File: src/rtl/seq_gen.sv
// seq_gen: serial bit-sequence generator (transmit side of the sequence detector).
// It accepts a pattern, a length and a repeat count over a valid/ready handshake.
// It then sends the pattern MSB-first, one bit per clock, rep_in+1 times.
// GAP idle cycles are inserted between repeats.
//
// Ports
//   clk        rising-edge clock
//   rst        synchronous active-high reset
//   start_vld  request valid; pat_in/len_in/rep_in sampled on accept
//   start_rdy  high while idle (combinational from state)
//   pat_in     pattern; bit [len_in-1] is sent first
//   len_in     pattern length, clamped to MAX_LEN; 0 = empty job
//   rep_in     extra repeats
//   dout       serial data bit, 0 when dout_vld=0
//   dout_vld   dout carries a pattern bit
//   busy       job in progress, from accept through the done cycle
//   done       one-cycle pulse after the final bit
module seq_gen #(
    parameter int MAX_LEN = 16,
    parameter int LEN_W   = 5,
    parameter int REP_W   = 4,
    parameter int GAP     = 0
) (
    input  logic               clk,
    input  logic               rst,
    input  logic               start_vld,
    output logic               start_rdy,
    input  logic [MAX_LEN-1:0] pat_in,
    input  logic [LEN_W-1:0]   len_in,
    input  logic [REP_W-1:0]   rep_in,
    output logic               dout,
    output logic               dout_vld,
    output logic               busy,
    output logic               done
);

    localparam int GW = (GAP > 0) ? $clog2(GAP + 1) : 1;

    typedef enum logic [1:0] {IDLE, SHIFT, GAP_W, DONE} state_t;

    state_t             state_q, state_d;
    logic [MAX_LEN-1:0] sr_q, sr_d;
    logic [MAX_LEN-1:0] pat_q, pat_d;
    logic [LEN_W-1:0]   len_q, len_d;
    logic [LEN_W-1:0]   bit_cnt_q, bit_cnt_d;
    logic [REP_W-1:0]   rep_q, rep_d;
    logic [GW-1:0]      gap_q, gap_d;
    logic               dout_q, dout_d;
    logic               vld_q, vld_d;
    logic               busy_q, busy_d;
    logic               done_q, done_d;

    assign start_rdy = (state_q == IDLE);
    assign dout      = dout_q;
    assign dout_vld  = vld_q;
    assign busy      = busy_q;
    assign done      = done_q;

    always_comb begin
        state_d   = state_q;
        sr_d      = sr_q;
        pat_d     = pat_q;
        len_d     = len_q;
        bit_cnt_d = bit_cnt_q;
        rep_d     = rep_q;
        gap_d     = gap_q;

        unique case (state_q)
            IDLE: begin
                if (start_vld) begin
                    len_d     = (len_in > LEN_W'(MAX_LEN)) ? LEN_W'(MAX_LEN) : len_in;
                    // Pattern is stored MSB-aligned so the first bit is always sr[MAX_LEN-1].
                    pat_d     = pat_in << (LEN_W'(MAX_LEN) - len_d);
                    sr_d      = pat_d;
                    rep_d     = rep_in;
                    bit_cnt_d = len_d;
                    state_d   = (len_d != '0) ? SHIFT : DONE;
                end
            end
            SHIFT: begin
                sr_d = sr_q << 1;
                if (bit_cnt_q != '0) begin
                    bit_cnt_d = bit_cnt_q - 1'b1;
                end
                // <=1 rather than ==1 so a corrupted zero count cannot strand the FSM.
                if (bit_cnt_q <= LEN_W'(1)) begin
                    if (rep_q == '0) begin
                        state_d = DONE;
                    end else begin
                        rep_d     = rep_q - 1'b1;
                        sr_d      = pat_q;
                        bit_cnt_d = len_q;
                        if (GAP > 0) begin
                            state_d = GAP_W;
                            gap_d   = GW'(GAP);
                        end
                    end
                end
            end
            GAP_W: begin
                if (gap_q <= GW'(1)) begin
                    state_d = SHIFT;
                end else begin
                    gap_d = gap_q - 1'b1;
                end
            end
            DONE: begin
                state_d = IDLE;
            end
            default: state_d = IDLE;
        endcase

        // Outputs are registered: they are decoded from the state being entered.
        vld_d  = (state_d == SHIFT);
        dout_d = (state_d == SHIFT) & sr_d[MAX_LEN-1];
        busy_d = (state_d != IDLE);
        done_d = (state_d == DONE);
    end

    always_ff @(posedge clk) begin
        if (rst) begin
            state_q   <= IDLE;
            sr_q      <= '0;
            pat_q     <= '0;
            len_q     <= '0;
            bit_cnt_q <= '0;
            rep_q     <= '0;
            gap_q     <= '0;
            dout_q    <= 1'b0;
            vld_q     <= 1'b0;
            busy_q    <= 1'b0;
            done_q    <= 1'b0;
        end else begin
            state_q   <= state_d;
            sr_q      <= sr_d;
            pat_q     <= pat_d;
            len_q     <= len_d;
            bit_cnt_q <= bit_cnt_d;
            rep_q     <= rep_d;
            gap_q     <= gap_d;
            dout_q    <= dout_d;
            vld_q     <= vld_d;
            busy_q    <= busy_d;
            done_q    <= done_d;
        end
    end

endmodule

File: config.mk
export PLATFORM = asap7
export DESIGN_NAME = seq_gen
export DESIGN_NICKNAME = d
export VERILOG_FILES = /design/src/rtl/seq_gen.sv
export SDC_FILE = /design/constraint.sdc
export NUM_CORES = 1
export LEC_CHECK = 0
export BUFFER_PORTS_ARGS = -buffer_cell BUFx2_ASAP7_75t_R
export CORE_UTILIZATION = 50
export CORNER = BC
export DETAILED_ROUTE_END_ITERATION = 7
export PLACE_DENSITY_LB_ADDON = 0.15
export SYNTH_ARGS = -nofsm -noshare
export SYNTH_HDL_FRONTEND = slang
export SYNTH_SLANG_ARGS = --single-unit
File: constraint.sdc
# times in ps, capacitances in fF
create_clock -name clk -period 286 [get_ports clk]
set_input_delay 28.6 -clock clk [delete_from_list [all_inputs] [get_ports clk]]
set_output_delay 28.6 -clock clk [all_outputs]
set_load 0.5 [all_outputs]
File: asap7_excerpts/config.mk
# Excerpt of asap7/config.mk
# The design's config.mk overrides what is set with ?=.
export DONT_USE_CELLS          = *x1p*_ASAP7* *xp*_ASAP7*
export DONT_USE_CELLS          += SDF* ICG*
export IO_PLACER_H             ?= M4
export IO_PLACER_V             ?= M5
export MIN_ROUTING_LAYER       ?= M2
export MIN_CLK_ROUTING_LAYER   ?= M4
export MAX_ROUTING_LAYER       ?= M7
File: asap7_excerpts/tech.lef
# Excerpt of asap7/lef/asap7_tech_1x_201209.lef
LAYER M2
  TYPE ROUTING ;
  DIRECTION HORIZONTAL ;
  WIDTH 0.018 ;
  PITCH 0.045 0.036 ;
END M2
LAYER M3
  TYPE ROUTING ;
  DIRECTION VERTICAL ;
  PITCH 0.036 ;
  WIDTH 0.018 ;
END M3
LAYER M4
  TYPE ROUTING ;
  DIRECTION HORIZONTAL ;
  PITCH 0.048 ;
  WIDTH 0.024 ;
END M4
LAYER M5
  TYPE ROUTING ;
  DIRECTION VERTICAL ;
  PITCH 0.048 ;
  WIDTH 0.024 ;
END M5
LAYER M6
  TYPE ROUTING ;
  DIRECTION HORIZONTAL ;
  PITCH 0.064 ;
  WIDTH 0.032 ;
END M6
LAYER M7
  TYPE ROUTING ;
  DIRECTION VERTICAL ;
  PITCH 0.064 ;
  WIDTH 0.032 ;
  TYPE ROUTING ;
  DIRECTION VERTICAL ;
END M7
# Excerpt of asap7/lef/asap7sc7p5t_28_R_1x_220121a.lef
SITE asap7sc7p5t
  CLASS CORE ;
  SIZE 0.054 BY 0.270 ;
END asap7sc7p5t
File: asap7_excerpts/setRC.tcl
# Excerpt of asap7/setRC.tcl
# kohm/um and fF/um, for estimates until the routed wires are extracted.
set_layer_rc -layer M2 -resistance 4.62311E-02 -capacitance 1.84542E-01
set_layer_rc -layer M3 -resistance 3.63251E-02 -capacitance 1.53955E-01
set_layer_rc -layer M4 -resistance 2.03083E-02 -capacitance 1.89434E-01
set_layer_rc -layer M5 -resistance 1.93005E-02 -capacitance 1.71593E-01
set_layer_rc -layer M6 -resistance 1.18619E-02 -capacitance 1.76146E-01
set_layer_rc -layer M7 -resistance 1.25311E-02 -capacitance 1.47030E-01
set_wire_rc -signal -resistance 3.23151E-02 -capacitance 1.73323E-01
set_wire_rc -clock -resistance 5.13971E-02 -capacitance 1.44549E-01
File: asap7_excerpts/cells.lib
/* An excerpt, not the whole library; the values are those that the flow read. Cells: for some kinds
   of gate, the type with the most total area after synthesis of run 1. Some cells of the worst
   setup path after layout of run 1 are included. Some of that path's arcs have their delay table,
   with only the index points near the path's slews and loads. Of an arc's conditions, only those
   that set its delay on the path are kept. Further tables are examples, with their first few index
   points only. All files have the units and conditions of the first. Other cells, attributes and
   tables are omitted. */
/* asap7/lib/NLDM/asap7sc7p5t_AO_RVT_FF_nldm_211120.lib.gz */
library (asap7sc7p5t_AO_RVT_FF_nldm_211120) {
  delay_model : table_lookup;
  capacitive_load_unit (1,ff);
  leakage_power_unit : "1pW";
  time_unit : "1ps";
  voltage_unit : "1V";
  nom_temperature : 0;
  nom_voltage : 0.77;
  operating_conditions (PVT_0P77V_0C) {
    process : 1;
    temperature : 0;
    voltage : 0.77;
  }
  lu_table_template (delay_template_7x7_x1) {
    variable_1 : input_net_transition;
    variable_2 : total_output_net_capacitance;
  }
  cell (AO21x1_ASAP7_75t_R) {
    area : 0.08748;
    leakage_power () {
      value : 82.0151;
    }
    pin (Y) {
      direction : output;
      function : "(A1 * A2) + (B)";
    }
    pin (A1) {
      direction : input;
      capacitance : 0.620008;
      rise_capacitance : 0.620008;
      fall_capacitance : 0.611597;
    }
    pin (A2) {
      direction : input;
      capacitance : 0.634173;
      rise_capacitance : 0.634173;
      fall_capacitance : 0.634001;
    }
    pin (B) {
      direction : input;
      capacitance : 0.634463;
      rise_capacitance : 0.626818;
      fall_capacitance : 0.634463;
    }
  }
  cell (AO221x1_ASAP7_75t_R) {
    area : 0.1458;
    pin (Y) {
      direction : output;
      function : "(A1 * A2) + (B1 * B2) + (C)";
      timing () {
        related_pin : "A2";
        timing_sense : positive_unate;
        timing_type : combinational;
        when : "(A1 * B1 * !B2 * !C)";
        cell_fall (delay_template_7x7_x1) {
          index_1 ("10, 20, 40");
          index_2 ("0.72, 1.44");
          values ( \
            "22.137, 24.7101", \
            "23.9489, 26.5192", \
            "26.7711, 29.3771" \
          );
        }
      }
    }
    pin (A1) {
      direction : input;
      capacitance : 0.524398;
      rise_capacitance : 0.51688;
      fall_capacitance : 0.524398;
    }
    pin (A2) {
      direction : input;
      capacitance : 0.490212;
      rise_capacitance : 0.487368;
      fall_capacitance : 0.490212;
    }
    pin (B1) {
      direction : input;
      capacitance : 0.570435;
      rise_capacitance : 0.570421;
      fall_capacitance : 0.570435;
    }
    pin (B2) {
      direction : input;
      capacitance : 0.537586;
      rise_capacitance : 0.537586;
      fall_capacitance : 0.532511;
    }
    pin (C) {
      direction : input;
      capacitance : 0.534412;
      rise_capacitance : 0.526688;
      fall_capacitance : 0.534412;
    }
  }
}
/* asap7/lib/NLDM/asap7sc7p5t_INVBUF_RVT_FF_nldm_220122.lib.gz */
library (asap7sc7p5t_INVBUF_RVT_FF_nldm_211120) {
  lu_table_template (delay_template_7x7_x1) {
    variable_1 : input_net_transition;
    variable_2 : total_output_net_capacitance;
  }
  cell (INVx1_ASAP7_75t_R) {
    area : 0.04374;
    pin (Y) {
      direction : output;
      function : "!A";
      timing () {
        related_pin : "A";
        timing_sense : negative_unate;
        timing_type : combinational;
        cell_rise (delay_template_7x7_x1) {
          index_1 ("5, 10");
          index_2 ("0.72, 1.44");
          values ( \
            "5.14806, 7.10554", \
            "6.61307, 8.77241" \
          );
        }
      }
    }
    pin (A) {
      direction : input;
      capacitance : 0.683716;
      rise_capacitance : 0.683678;
      fall_capacitance : 0.683716;
    }
  }
}
/* asap7/lib/NLDM/asap7sc7p5t_OA_RVT_FF_nldm_211120.lib.gz */
library (asap7sc7p5t_OA_RVT_FF_nldm_211120) {
  lu_table_template (delay_template_7x7_x1) {
    variable_1 : input_net_transition;
    variable_2 : total_output_net_capacitance;
  }
  cell (OA21x2_ASAP7_75t_R) {
    area : 0.10206;
    leakage_power () {
      value : 118.393;
    }
    pin (Y) {
      direction : output;
      function : "(A1 * B) + (A2 * B)";
    }
    pin (A1) {
      direction : input;
      capacitance : 0.618357;
      rise_capacitance : 0.61012;
      fall_capacitance : 0.618357;
    }
    pin (A2) {
      direction : input;
      capacitance : 0.64849;
      rise_capacitance : 0.64849;
      fall_capacitance : 0.648421;
    }
    pin (B) {
      direction : input;
      capacitance : 0.636321;
      rise_capacitance : 0.636321;
      fall_capacitance : 0.629252;
    }
  }
  cell (OAI21x1_ASAP7_75t_R) {
    area : 0.11664;
    pin (Y) {
      direction : output;
      function : "(!A1 * !A2) + (!B)";
      timing () {
        related_pin : "B";
        timing_sense : negative_unate;
        timing_type : combinational;
        when : "(!A1 * A2)";
        cell_fall (delay_template_7x7_x1) {
          index_1 ("20, 40, 80, 160");
          index_2 ("0.72, 1.44");
          values ( \
            "9.66994, 11.7389", \
            "12.1052, 14.8063", \
            "15.1958, 18.5703", \
            "19.0765, 23.6156" \
          );
        }
      }
    }
    pin (A1) {
      direction : input;
      capacitance : 1.23921;
      rise_capacitance : 1.23921;
      fall_capacitance : 1.22492;
    }
    pin (A2) {
      direction : input;
      capacitance : 1.07892;
      rise_capacitance : 1.07761;
      fall_capacitance : 1.07892;
    }
    pin (B) {
      direction : input;
      capacitance : 1.37889;
      rise_capacitance : 1.37827;
      fall_capacitance : 1.37889;
    }
  }
}
/* asap7/lib/NLDM/asap7sc7p5t_SIMPLE_RVT_FF_nldm_211120.lib.gz */
library (asap7sc7p5t_SIMPLE_RVT_FF_nldm_250407) {
  lu_table_template (delay_template_7x7) {
    variable_1 : input_net_transition;
    variable_2 : total_output_net_capacitance;
  }
  cell (AND3x1_ASAP7_75t_R) {
    area : 0.08748;
    cell_leakage_power : 64.4823;
    leakage_power () {
      value : 64.4823;
    }
    pin (Y) {
      direction : output;
      function : "(A * B * C)";
    }
    pin (A) {
      direction : input;
      capacitance : 0.653322;
      rise_capacitance : 0.652422;
      fall_capacitance : 0.653322;
    }
    pin (B) {
      direction : input;
      capacitance : 0.612447;
      rise_capacitance : 0.612447;
      fall_capacitance : 0.601276;
    }
    pin (C) {
      direction : input;
      capacitance : 0.645417;
      rise_capacitance : 0.645417;
      fall_capacitance : 0.633478;
    }
  }
  cell (AND4x1_ASAP7_75t_R) {
    area : 0.10206;
    pin (Y) {
      direction : output;
      function : "(A * B * C * D)";
      timing () {
        related_pin : "A";
        timing_sense : positive_unate;
        timing_type : combinational;
        cell_rise (delay_template_7x7) {
          index_1 ("10, 20, 40");
          index_2 ("1.44, 2.88, 5.76");
          values ( \
            "23.0759, 27.9072, 36.3079", \
            "25.654, 30.4707, 38.8797", \
            "29.4923, 34.4487, 42.9974" \
          );
        }
      }
    }
    pin (A) {
      direction : input;
      capacitance : 0.65759;
      rise_capacitance : 0.656388;
      fall_capacitance : 0.65759;
    }
    pin (B) {
      direction : input;
      capacitance : 0.613859;
      rise_capacitance : 0.613859;
      fall_capacitance : 0.603316;
    }
    pin (C) {
      direction : input;
      capacitance : 0.612111;
      rise_capacitance : 0.612111;
      fall_capacitance : 0.600632;
    }
    pin (D) {
      direction : input;
      capacitance : 0.630056;
      rise_capacitance : 0.630056;
      fall_capacitance : 0.617848;
    }
  }
  cell (NAND2x1_ASAP7_75t_R) {
    area : 0.08748;
    cell_leakage_power : 73.0228;
    leakage_power () {
      value : 73.0228;
    }
    pin (Y) {
      direction : output;
      function : "(!A) + (!B)";
      timing () {
        related_pin : "B";
        timing_sense : negative_unate;
        timing_type : combinational;
        cell_rise (delay_template_7x7) {
          index_1 ("40, 80, 160");
          index_2 ("5.76, 11.52");
          values ( \
            "31.8865, 47.2529", \
            "42.7136, 61.0688", \
            "58.0262, 82.2779" \
          );
        }
      }
    }
    pin (A) {
      direction : input;
      capacitance : 1.07898;
      rise_capacitance : 1.07898;
      fall_capacitance : 1.04531;
    }
    pin (B) {
      direction : input;
      capacitance : 1.08055;
      rise_capacitance : 1.07894;
      fall_capacitance : 1.08055;
    }
  }
  cell (OR3x2_ASAP7_75t_R) {
    area : 0.10206;
    pin (Y) {
      direction : output;
      function : "(A) + (B) + (C)";
      timing () {
        related_pin : "C";
        timing_sense : positive_unate;
        timing_type : combinational;
        cell_fall (delay_template_7x7) {
          index_1 ("5, 10, 20");
          index_2 ("11.52, 23.04, 46.08");
          values ( \
            "39.999, 54.1627, 81.231", \
            "40.8896, 55.0685, 82.1443", \
            "42.5824, 56.7753, 83.8553" \
          );
        }
      }
    }
    pin (A) {
      direction : input;
      capacitance : 0.654571;
      rise_capacitance : 0.654571;
      fall_capacitance : 0.653536;
    }
    pin (B) {
      direction : input;
      capacitance : 0.613134;
      rise_capacitance : 0.601292;
      fall_capacitance : 0.613134;
    }
    pin (C) {
      direction : input;
      capacitance : 0.643408;
      rise_capacitance : 0.630368;
      fall_capacitance : 0.643408;
    }
  }
}
/* asap7/lib/NLDM/asap7sc7p5t_SEQ_RVT_FF_nldm_220123.lib */
library (asap7sc7p5t_SEQ_RVT_FF_nldm_220123) {
  power_lut_template (passive_power_template_7x1) {
    variable_1 : input_transition_time;
  }
  cell (DFFHQNx1_ASAP7_75t_R) {
    area : 0.2916;
    leakage_power () {
      value : 150.698;
    }
    pin (QN) {
      direction : output;
      function : "IQN";
    }
    pin (CLK) {
      direction : input;
      capacitance : 0.52201;
      rise_capacitance : 0.517449;
      fall_capacitance : 0.52201;
      internal_power () {
        when : "(!D * !QN)";
        fall_power (passive_power_template_7x1) {
          index_1 ("5, 10, 20");
          values ( \
            "0.729938, 0.724046, 0.718802" \
          );
        }
      }
    }
    pin (D) {
      direction : input;
      capacitance : 0.62135;
      rise_capacitance : 0.62135;
      fall_capacitance : 0.619256;
    }
    ff (IQN,IQNN) {
      clocked_on : "CLK";
      next_state : "!D";
    }
  }
}
## The excerpt's cells in the synthesized netlist of run 1

Cells by type:

| cell type | number | area of all instances (um^2) |
|---|---|---|
| DFFHQNx1 | 50 | 14.580 |
| OA21x2 | 40 | 4.082 |
| AND3x1 | 29 | 2.537 |
| NAND2x1 | 29 | 2.537 |
| AO21x1 | 27 | 2.362 |
| AO221x1 | 7 | 1.021 |
| INVx1 | 21 | 0.919 |
| OAI21x1 | 5 | 0.583 |
| AND4x1 | 3 | 0.306 |
| OR3x2 | 2 | 0.204 |
| types not in the excerpt (24) | 183 | 19.610 |
| all cells | 396 | 48.741 |

## Slew, load and delay along the final worst setup path of run 1

With extracted wires. A load is pins plus wire; the timer also models wire resistance, so a delay can differ from the table's value at that load.

- Kind: reg-to-reg
- Clock arrival at the launching flip-flop: 41.5 ps

Arc by arc:

| cell type | pins | transitions | wire delay to the input (ps) | slew at the input (ps) | fanout | output load (fF) | arc delay (ps) |
|---|---|---|---|---|---|---|---|
| DFFHQNx1 | CLK to QN | rise to rise | 0.0 | 31.4 | 5 | 4.07 | 52.4 |
| AND4x1 | A to Y | rise to rise | 0.3 | 33.5 | 5 | 4.74 | 38.4 |
| INVx2 | A to Y | rise to fall | 0.4 | 35.5 | 5 | 4.35 | 14.7 |
| OR3x2 | C to Y | fall to fall | 0.2 | 19.5 | 16 | 14.36 | 43.9 |
| NAND2x1 | B to Y | fall to rise | 1.7 | 46.5 | 8 | 8.10 | 39.5 |
| OAI21x1 | B to Y | rise to fall | 1.3 | 61.3 | 1 | 0.62 | 13.3 |
| AO221x1 | A2 to Y | fall to fall | 0.0 | 16.2 | 1 | 0.70 | 23.2 |
| INVx1 | A to Y | fall to rise | 0.0 | 9.5 | 1 | 0.69 | 6.4 |

- Arrival time: 277.2 ps
- Data required time: 321.3 ps
- Setup slack: 44.1 ps

==> impl_metrics.py, run 1 <==
metrics = {
    "status": {
        "status": "finished clean",
    },
    "clock_network": {
        "cts.path.max_buffers": 2,
        "numCtsBuffers": 5,
        "cts_hold_buf": 0,
        "cts_sinks": 50,
        "cts_tree": "built",
        "clkTransAtPathRegs_ps": 33,
        "root_buffer": "BUFx2",
        "cts_resized": 0,
        "cts_setup_buffers": 0,
        "htree_levels": 2,
        "clk_latency_ps": 43,
    },
    "route": {
        "via_count": 3718,
        "via_per_inst": 7.60,
        "wl_per_cell_um": 2.05,
        "drc": 0,
        "ant_nets": 0,
        "drt_pass1_iterations": 3,
        "postRouteWirelength_mm": 1.00,
        "drtIter0Drc": 120,
    },
    "power_and_ir_drop": {
        "fin_total_pwr_uw": 749,
        "swShare": 0.336,
        "p_per_area_nw_per_um2": 14300,
        "pwr-share-seq": 0.440,
        "intPower_uw": 497,
        "p_leak_uw": 0.0322,
        "pwr-share-comb": 0.365,
        "ir_drop_mv": 4.13,
        "p_clk_frac": 0.195,
        "p_sw_uw": 252,
    },
    "place": {
        "io_buffer_count": 32,
        "gp_congestion": 0.534,
        "placed_cells": 481,
        "hpwl_um": 728,
    },
    "floorplanning": {
        "io_pins": 33,
        "die_area_um2": 141,
        "core_area_um2": 95.5,
        "start_util": 0.510,
        "die_x_um": 11.9,
        "core.rowCount": 36,
        "die-height_um": 11.9,
    },
    "timing": {
        "rsz0062_at_grt": "false",
        "post-route-period-util": 0.846,
        "fin_crit_ps": 242,
        "setup_viol": 0,
        "skew_ps": 4.13,
        "slew_headroom": 0.710,
        "fmax_ghz": 4.13,
        "drv_slew": 0,
        "tightest_slew_ps": 92.6,
        "setup-tns-final_ps": 0,
        "hold_violations": 0,
    },
    "worst_setup_path": {
        "end_kind": "register",
        "slowest_delay_ps": 52,
        "cp_data_required_time_ps": 321,
        "startpoint_type": "register",
        "path_delay_family": "simple AND/OR/NAND/NOR gates",
        "worstPathArrival_ps": 277,
        "worst-path-buf-inv": 2,
        "path_cells": "AND4x1, INVx2, OR3x2, NAND2x1, OAI21x1, AO221x1, INVx1",
        "slowest_stage": "DFFHQNx1",
        "critPathKind": "register to register",
        "critPathMaxFanout": 16,
    },
    "synth": {
        "netlist_top_cells_area": "DFFHQNx1 30%, OA21x2 8.4%, OA211x2 7.7%",
        "ys_ff_latch": 50,
        "netlist.top_cell.by_area": "DFFHQNx1",
        "synthArstFlopShare": 0,
        "avgSynthCellArea_um2": 0.123,
        "ys.flop_type": "DFFHQNx1",
        "synthesis.nets": 424,
        "synth_top_area_share": 0.299,
        "syn_inst": 396,
        "ys_seq_area_frac": 0.299,
        "yosys_warnings": 1,
        "ys_types": 34,
        "synth_common_cells": "50 x DFFHQNx1, 40 x OA21x2, 32 x OA211x2",
        "yosysMostFrequentCell": "DFFHQNx1",
        "syn-cell-area_um2": 48.7,
    },
    "layout": {
        "area_growth_pct": 7.15,
        "nets": 444,
        "layout-drive-gt1-share": 0.405,
        "final_util": 0.547,
        "antenna_cells": 0,
        "final_cells": 489,
    },
    "global_routing": {
        "grt_max_degree": 30,
        "grt_pass1_wl_mm": 1.60,
        "grt_pass1_vias": 3369,
        "grtUsageTotal": 0.0880,
        "gr-total-overflow": 0,
    },
    "flow_run": {
        "drv_cap": 0,
    },
    "worst_hold_path": {
        "hold_path_class": "primary input to register",
    },
}
power groups by stage:
| stage | logic [uW] | clock network (uW) | registers (uW) |
|---|---|---|---|
| after floorplan | 244 | 0 | 334 |
| after global placement | 271 | 0 | 340 |
| after detailed placement | 272 | 0 | 340 |
| after CTS | 273 | 147 | 330 |
| after global routing | 285 | 154 | 332 |
| final | 273 | 146 | 330 |
cell families (layout without fill, tap and decap cells):
| group | after synthesis | after routing | synth area share |
|---|---|---|---|
| flops | 50 | 50 | 0.299 |
| compound gates | 153 | 153 | 0.361 |
| buf+inv | 50 | 71 | 0.0712 |
| xor+xnor | 2 | 2 | 0.00658 |
| simple gates | 141 | 141 | 0.262 |
routing by layer:
| metal | up-vias | routed length [um] | track usage |
|---|---|---|---|
| M1 | 1482 | - | - |
| M7 | - | 0 | 0 |
| M3 | 179 | 486 | 0.174 |
| M6 | 0 | 0 | 0 |
| M5 | 0 | 17 | 0.0172 |
| M2 | 2037 | 416 | 0.213 |
| M4 | 20 | 80 | 0.0236 |
worst min-delay path, cell delays in order:
cell and delay (ps):
BUFx2 10, AO21x1 14, NAND2x1 7, AOI21x1 7
per-stage QoR:
step / hold slack, ps / setup WS (ps) / cell area (um2)
2_1_floorplan: 24.8 / 71.6 / 48.7
3_3_place_gp: 41.7 / 35.4 / 51.4
3_5_place_dp: 41.7 / 32.9 / 51.4
4_1_cts: 10.0 / 45.3 / 52.2
5_1_grt: 9.55 / 34.5 / 52.2
6_report: 11.3 / 44.1 / 52.2
flip-flops by register name, indices dropped and copies added, names as in the netlist:
name       flops
bit_cnt_q      5
dout           1
dout_vld       1
len_q          5
pat_q         16
rep_q          4
sr_q          16
state_q        2
final timing paths:
path                                   start  endpoint  slack [ps]  cells after the start
worst min-delay path               rep_in[2]  rep_q[2]          11                      4
worst min register to register       sr_q[5]   sr_q[5]          44                      1
worst max register to register  bit_cnt_q[1]  rep_q[0]          44                      7
worst max-delay path            bit_cnt_q[1]  rep_q[0]          44                      7
layout make-up:
class / count / area [um2]
Clock buffer: 8 / 0.787
Fill cell: 544 / 43.3
Inverter: 25 / 1.21
Multi-Input combinational cell: 296 / 30.7
Sequential cell: 50 / 14.6
Tap cell: 72 / 2.10
Timing Repair Buffer: 38 / 2.86
layout by cell type, fill, tap and decap left out, drive strengths merged:
cell    count
OA211      32
NOR2       20
OR2        20
OA21       40
AOI21      13
AOI211      2
AND2       15
AO32       10
OR3        21
NAND2      29
XNOR2       1
OR4         2
AO22        3
AO21       27
AND3       29
AND4        3
OAI22       1
OA22        7
INV        25
BUF        46
OAI21       5
DFFHQN     50
NOR3        2
XOR2        1
AOI221      6
AO221       7
Note: power is estimated with default switching activity, not from simulation.
==> inputs of run 2 (changes only) <==
clock period = 250 ps   (was 286 ps; I/O delays follow)
==> run 2 against run 1 <==
  * Routed wire length is 2.4% higher
  * Critical path depth unchanged
  * Non-clock buffer count rose by 10
  * Core utilization is 0.84 points higher
  * Worst setup slack worse by 28 ps
  * Die area unchanged
  * Total power is 15% higher
  * Largest power group unchanged
==> impl_metrics.py, run 2 (synthesis results as in run 1) <==
metrics = {
    "route": {
        "via_count": 3785,
        "routed-wl-m3_um": 492,
        "wl_m4_um": 90,
        "drc": 0,
        "postRouteWirelength_mm": 1.03,
        "top_layer": "M5",
        "drtIter0Drc": 147,
        "via_per_inst": 7.59,
        "wl_m2_um": 428,
        "drt_pass1_iterations": 3,
        "wl_per_cell_um": 2.05,
        "ant_nets": 0,
    },
    "timing": {
        "skew_ps": 6.16,
        "whs_ps": 4.51,
        "tightest_slew_ps": 100,
        "fmax_ghz": 4.27,
        "post-route-period-util": 0.937,
        "hold_violations": 0,
        "setup_viol": 0,
        "drv_slew": 0,
        "fin_crit_ps": 234,
        "slew_headroom": 0.687,
        "setup-tns-final_ps": 0,
        "rsz0062_at_grt": "false",
    },
    "worst_setup_path": {
        "critPathKind": "register to register",
        "end_kind": "register",
        "worstPathArrival_ps": 267,
        "critPathMaxFanout": 12,
        "cp_data_required_time_ps": 283,
        "startpoint_type": "register",
    },
    "clock_network": {
        "cts_hold_buf": 0,
        "cts_sinks": 50,
        "cts_tree": "built",
        "cts_resized": 0,
        "root_buffer": "BUFx2",
        "cts_setup_buffers": 0,
        "clkTransAtPathRegs_ps": 38,
        "cts.path.max_buffers": 2,
        "clk_latency_ps": 46,
        "numCtsBuffers": 5,
        "htree_levels": 2,
    },
    "floorplanning": {
        "start_util": 0.510,
        "io_pins": 33,
        "die_area_um2": 141,
        "core.rowCount": 36,
        "core_area_um2": 95.5,
        "die-height_um": 11.9,
        "die_x_um": 11.9,
    },
    "power_and_ir_drop": {
        "p_leak_uw": 0.0330,
        "p_per_area_nw_per_um2": 16200,
        "ir_drop_mv": 5.37,
    },
    "place": {
        "hpwl_um": 772,
        "gp_congestion": 0.542,
        "placed_cells": 491,
        "io_buffer_count": 32,
    },
    "layout": {
        "final_util": 0.555,
        "area_growth_pct": 8.79,
        "layout_common_cells": "50 x DFFHQNx1, 40 x OA21x2, 37 x BUFx2, 32 x OA211x2",
        "reg.largest.list": "pat_q (16), sr_q (16)",
        "layout-drive-gt1-share": 0.419,
        "antenna_cells": 0,
        "layout_commonest_cell": "DFFHQNx1",
        "final_cells": 499,
        "nets": 454,
    },
    "global_routing": {
        "grt_pass1_wl_mm": 1.62,
        "grt_pass1_vias": 3434,
        "grt_max_degree": 24,
        "gr-total-overflow": 0,
        "grtUsageTotal": 0.0893,
    },
    "flow_run": {
        "drv_cap": 0,
    },
    "worst_hold_path": {
        "hold_path_class": "primary input to register",
    },
    "status": {
        "status": "finished clean",
    },
}
==> run 2: critical path, stage by stage (launching register included) <==
cell and delay (ps):
DFFHQNx1 55, AND3x1 25, AND2x2 21, OR3x2 39, BUFx3 24, OR2x2 16, OA211x2 25, AOI221x1 11
==> run 2: area by class of cell <==
cell class / count / area [um2]
flip-flops and latches: 50 / 14.6
inverters: 25 / 1.21
well taps: 72 / 2.10
multi-input cells: 296 / 30.7
repair buffers: 48 / 3.73
clock inverters: 3 / 0.350
clock buffers: 5 / 0.365
fillers: 550 / 42.5
==> run 2: routing by layer <==
layer,GRT usage,vias to the layer above
M7,0,-
M6,0,0
M5,0.0136,0
M4,0.0218,18
M3,0.178,196
M2,0.219,2069
M1,-,1502
==> run 2: final timing paths <==
check | cells after the start | slack (ps) | from | endpoint
min reg2reg | 1 | 45 | sr_q[10] | sr_q[10]
max reg2reg | 7 | 16 | rep_q[0] | sr_q[6]
min | 4 | 5 | rep_in[2] | rep_q[2]
max | 7 | 16 | rep_q[0] | sr_q[6]
==> run 2: power by group <==
part	switching (uW)	internal [uW]	leakage [uW]	total [uW]
Sequential	25.2	351	0.00813	376
Clock	115	41.4	0.000511	156
Combinational	169	158	0.0244	328
Total	309	551	0.0330	860
==> run 2: stage by stage <==
step / area (um2) / setup WS, ps / power (uW)
2_1_floorplan: 48.7 / 35.6 / 661
3_3_place_gp: 52.3 / 17.8 / 712
3_5_place_dp: 52.3 / 15.5 / 713
4_1_cts: 53.0 / 19.4 / 861
5_1_grt: 53.0 / 11.5 / 885
6_report: 53.0 / 15.8 / 860
==> inputs of run 3 (changes only) <==
CELL_PAD_IN_SITES_DETAIL_PLACEMENT = 1   (was default)
CELL_PAD_IN_SITES_GLOBAL_PLACEMENT = 1   (was default)
CORE_UTILIZATION = 47   (was 50)
==> run 3 against run 2 <==
  * Core utilization is 2.6 points lower
  * Routed wire length is 9.1% higher
  * Flip-flop and latch count stayed put
  * Hold slack better by 2.0 ps
  * First-iteration DRC count is 27% lower
  * Sequential share of layout area is 0.31 points lower
  * Register-to-register slack worse by 5 ps
  * Clock power is 42% higher
  * Critical path depth stayed put
  * Die area is 5.3% higher
  * Highest routed layer unchanged
==> impl_metrics.py, run 3 (synthesis results as in run 1) <==
metrics = {
    "clock_network": {
        "htree_levels": 2,
        "clkTransAtPathRegs_ps": 36,
        "cts.path.max_buffers": 2,
        "clk_latency_ps": 45,
        "cts_sinks": 50,
        "cts_resized": 0,
        "numCtsBuffers": 5,
        "root_buffer": "BUFx2",
        "cts_tree": "built",
    },
    "timing": {
        "setup-tns-final_ps": 0,
        "whs_ps": 6.54,
        "post-route-period-util": 0.958,
        "setup_viol": 0,
        "drv_slew": 0,
        "hold_violations": 0,
        "rsz0062_at_grt": "false",
        "fmax_ghz": 4.17,
        "skew_ps": 4.55,
        "slew_headroom": 0.713,
        "fin_crit_ps": 240,
        "tightest_slew_ps": 91.9,
    },
    "worst_setup_path": {
        "end_kind": "register",
        "critPathKind": "register to register",
        "slowest_stage": "DFFHQNx1",
        "worstPathArrival_ps": 273,
        "r2r_start": "bit_cnt_q[1]",
        "slowest_delay_ps": 54,
        "reg2reg_to": "sr_q[1]",
        "startpoint_type": "register",
        "reg2reg_slack_ps": 10,
        "critPathMaxFanout": 9,
        "cp_data_required_time_ps": 283,
        "path_cells": "AND4x1, INVx2, OR3x2, BUFx3, OA22x2, OA211x2, NOR2x1",
        "r2r_cells": 7,
    },
    "power_and_ir_drop": {
        "p_per_area_nw_per_um2": 17200,
        "swShare": 0.330,
        "p_leak_uw": 0.0336,
        "pwr-share-seq": 0.407,
        "p_sw_uw": 305,
        "intPower_uw": 619,
        "ir_drop_mv": 4.90,
        "p_clk_frac": 0.239,
        "pwr-share-comb": 0.354,
    },
    "status": {
        "status": "finished clean",
    },
    "route": {
        "via_per_inst": 7.63,
        "ant_nets": 0,
        "wl_m4_um": 63,
        "wl_m2_um": 475,
        "drt_pass1_iterations": 4,
        "drtIter0Drc": 107,
        "postRouteWirelength_mm": 1.12,
        "wl_per_cell_um": 2.23,
        "via_count": 3832,
        "routed-wl-m3_um": 563,
        "drc": 0,
    },
    "worst_hold_path": {
        "min_path_cells": 4,
        "hp-start": "rep_in[2]",
        "hold_path_class": "primary input to register",
        "holdPathEnd": "rep_q[2]",
    },
    "floorplanning": {
        "start_util": 0.481,
        "io_pins": 33,
        "die-height_um": 12.2,
        "core_area_um2": 101,
        "core.rowCount": 37,
        "die_area_um2": 148,
        "die_x_um": 12.2,
    },
    "layout": {
        "layout_commonest_cell": "DFFHQNx1",
        "layout_common_cells": "50 x DFFHQNx1, 40 x OA21x2, 38 x BUFx2, 32 x OA211x2",
        "reg.largest.list": "pat_q (16), sr_q (16)",
        "layout-drive-gt1-share": 0.421,
        "area_growth_pct": 10.1,
        "antenna_cells": 0,
        "nets": 455,
    },
    "global_routing": {
        "grtUsageTotal": 0.0910,
        "grt_pass1_vias": 3606,
        "gr-total-overflow": 0,
        "grt_max_degree": 23,
        "grt_pass1_wl_mm": 1.78,
    },
    "place": {
        "gp_congestion": 0.550,
        "io_buffer_count": 32,
        "hpwl_um": 839,
    },
    "flow_run": {
        "drv_cap": 0,
    },
}
[run 3: cell types whose count changed in the layout (fill, tap and decap cells not counted)]
cell / previous run / this run
BUFx12: 0 / 1
BUFx2: 37 / 38
BUFx24: 0 / 1
BUFx3: 16 / 15
BUFx6f: 0 / 1
INVx5: 2 / 1
INVx8: 1 / 0
[run 3: final cells by class]
class	count	area, um2
clock buffer	7	1.04
clock inverter	1	0.102
fill	736	47.8
inverter	25	1.21
multi-input combinational	296	30.7
sequential	50	14.6
tap	74	2.16
timing repair buffer	49	3.86
[run 3: timing repair]
| item | in CTS | in global routing |
|---|---|---|
| hold buffers | 0 | 1 |
| setup buffers | 0 | 0 |
| endpoints found under the hold margin | 0 | 1 |
[run 3: critical path: cells and delay by family (launching register included)]
kind / cells / cell delay [ps]
buf+inv: 2 / 39
flops: 1 / 54
compound gates: 2 / 47
simple gates: 3 / 84
[run 3: power by group through the flow]
stage	Combinational (uW)	Sequential (uW)	Clock [uW]
after floorplan	279	382	0
after global placement	324	387	0
after detailed placement	325	387	0
after CTS	326	376	221
after global routing	342	378	229
final	327	376	221
[run 3: routing by layer]
layer  up-vias  track usage  part of all wire
M3         151        0.192              0.50
M2        2158        0.212              0.42
M4          19       0.0198             0.056
M7           -            0                 0
M1        1504            -                 -
M6           0            0                 0
M5           0       0.0163             0.013
[run 3: how the worst max path moves through the flow]
stage | start | slack (ps) | cells past startpoint | endpoint
floorplan | bit_cnt_q[1] | 36 | 7 | sr_q[1]
detailed placement | len_in[0] | 15 | 9 | sr_q[9]
global placement | len_in[0] | 17 | 9 | sr_q[9]
global route | bit_cnt_q[1] | 3 | 7 | sr_q[1]
CTS | bit_cnt_q[1] | 12 | 7 | sr_q[10]
finish | bit_cnt_q[1] | 10 | 7 | sr_q[1]
[run 3: stage by stage]
step	total power (uW)	cells	util	instance area, um2	setup slack (ps)
2_1_floorplan	661	396	-	48.7	35.6
3_3_place_gp	710	493	0.517	52.4	16.7
3_5_place_dp	712	493	0.517	52.4	14.9
4_1_cts	923	501	0.528	53.6	12.4
5_1_grt	949	502	0.529	53.6	2.56
6_report	924	502	0.529	53.6	10.4
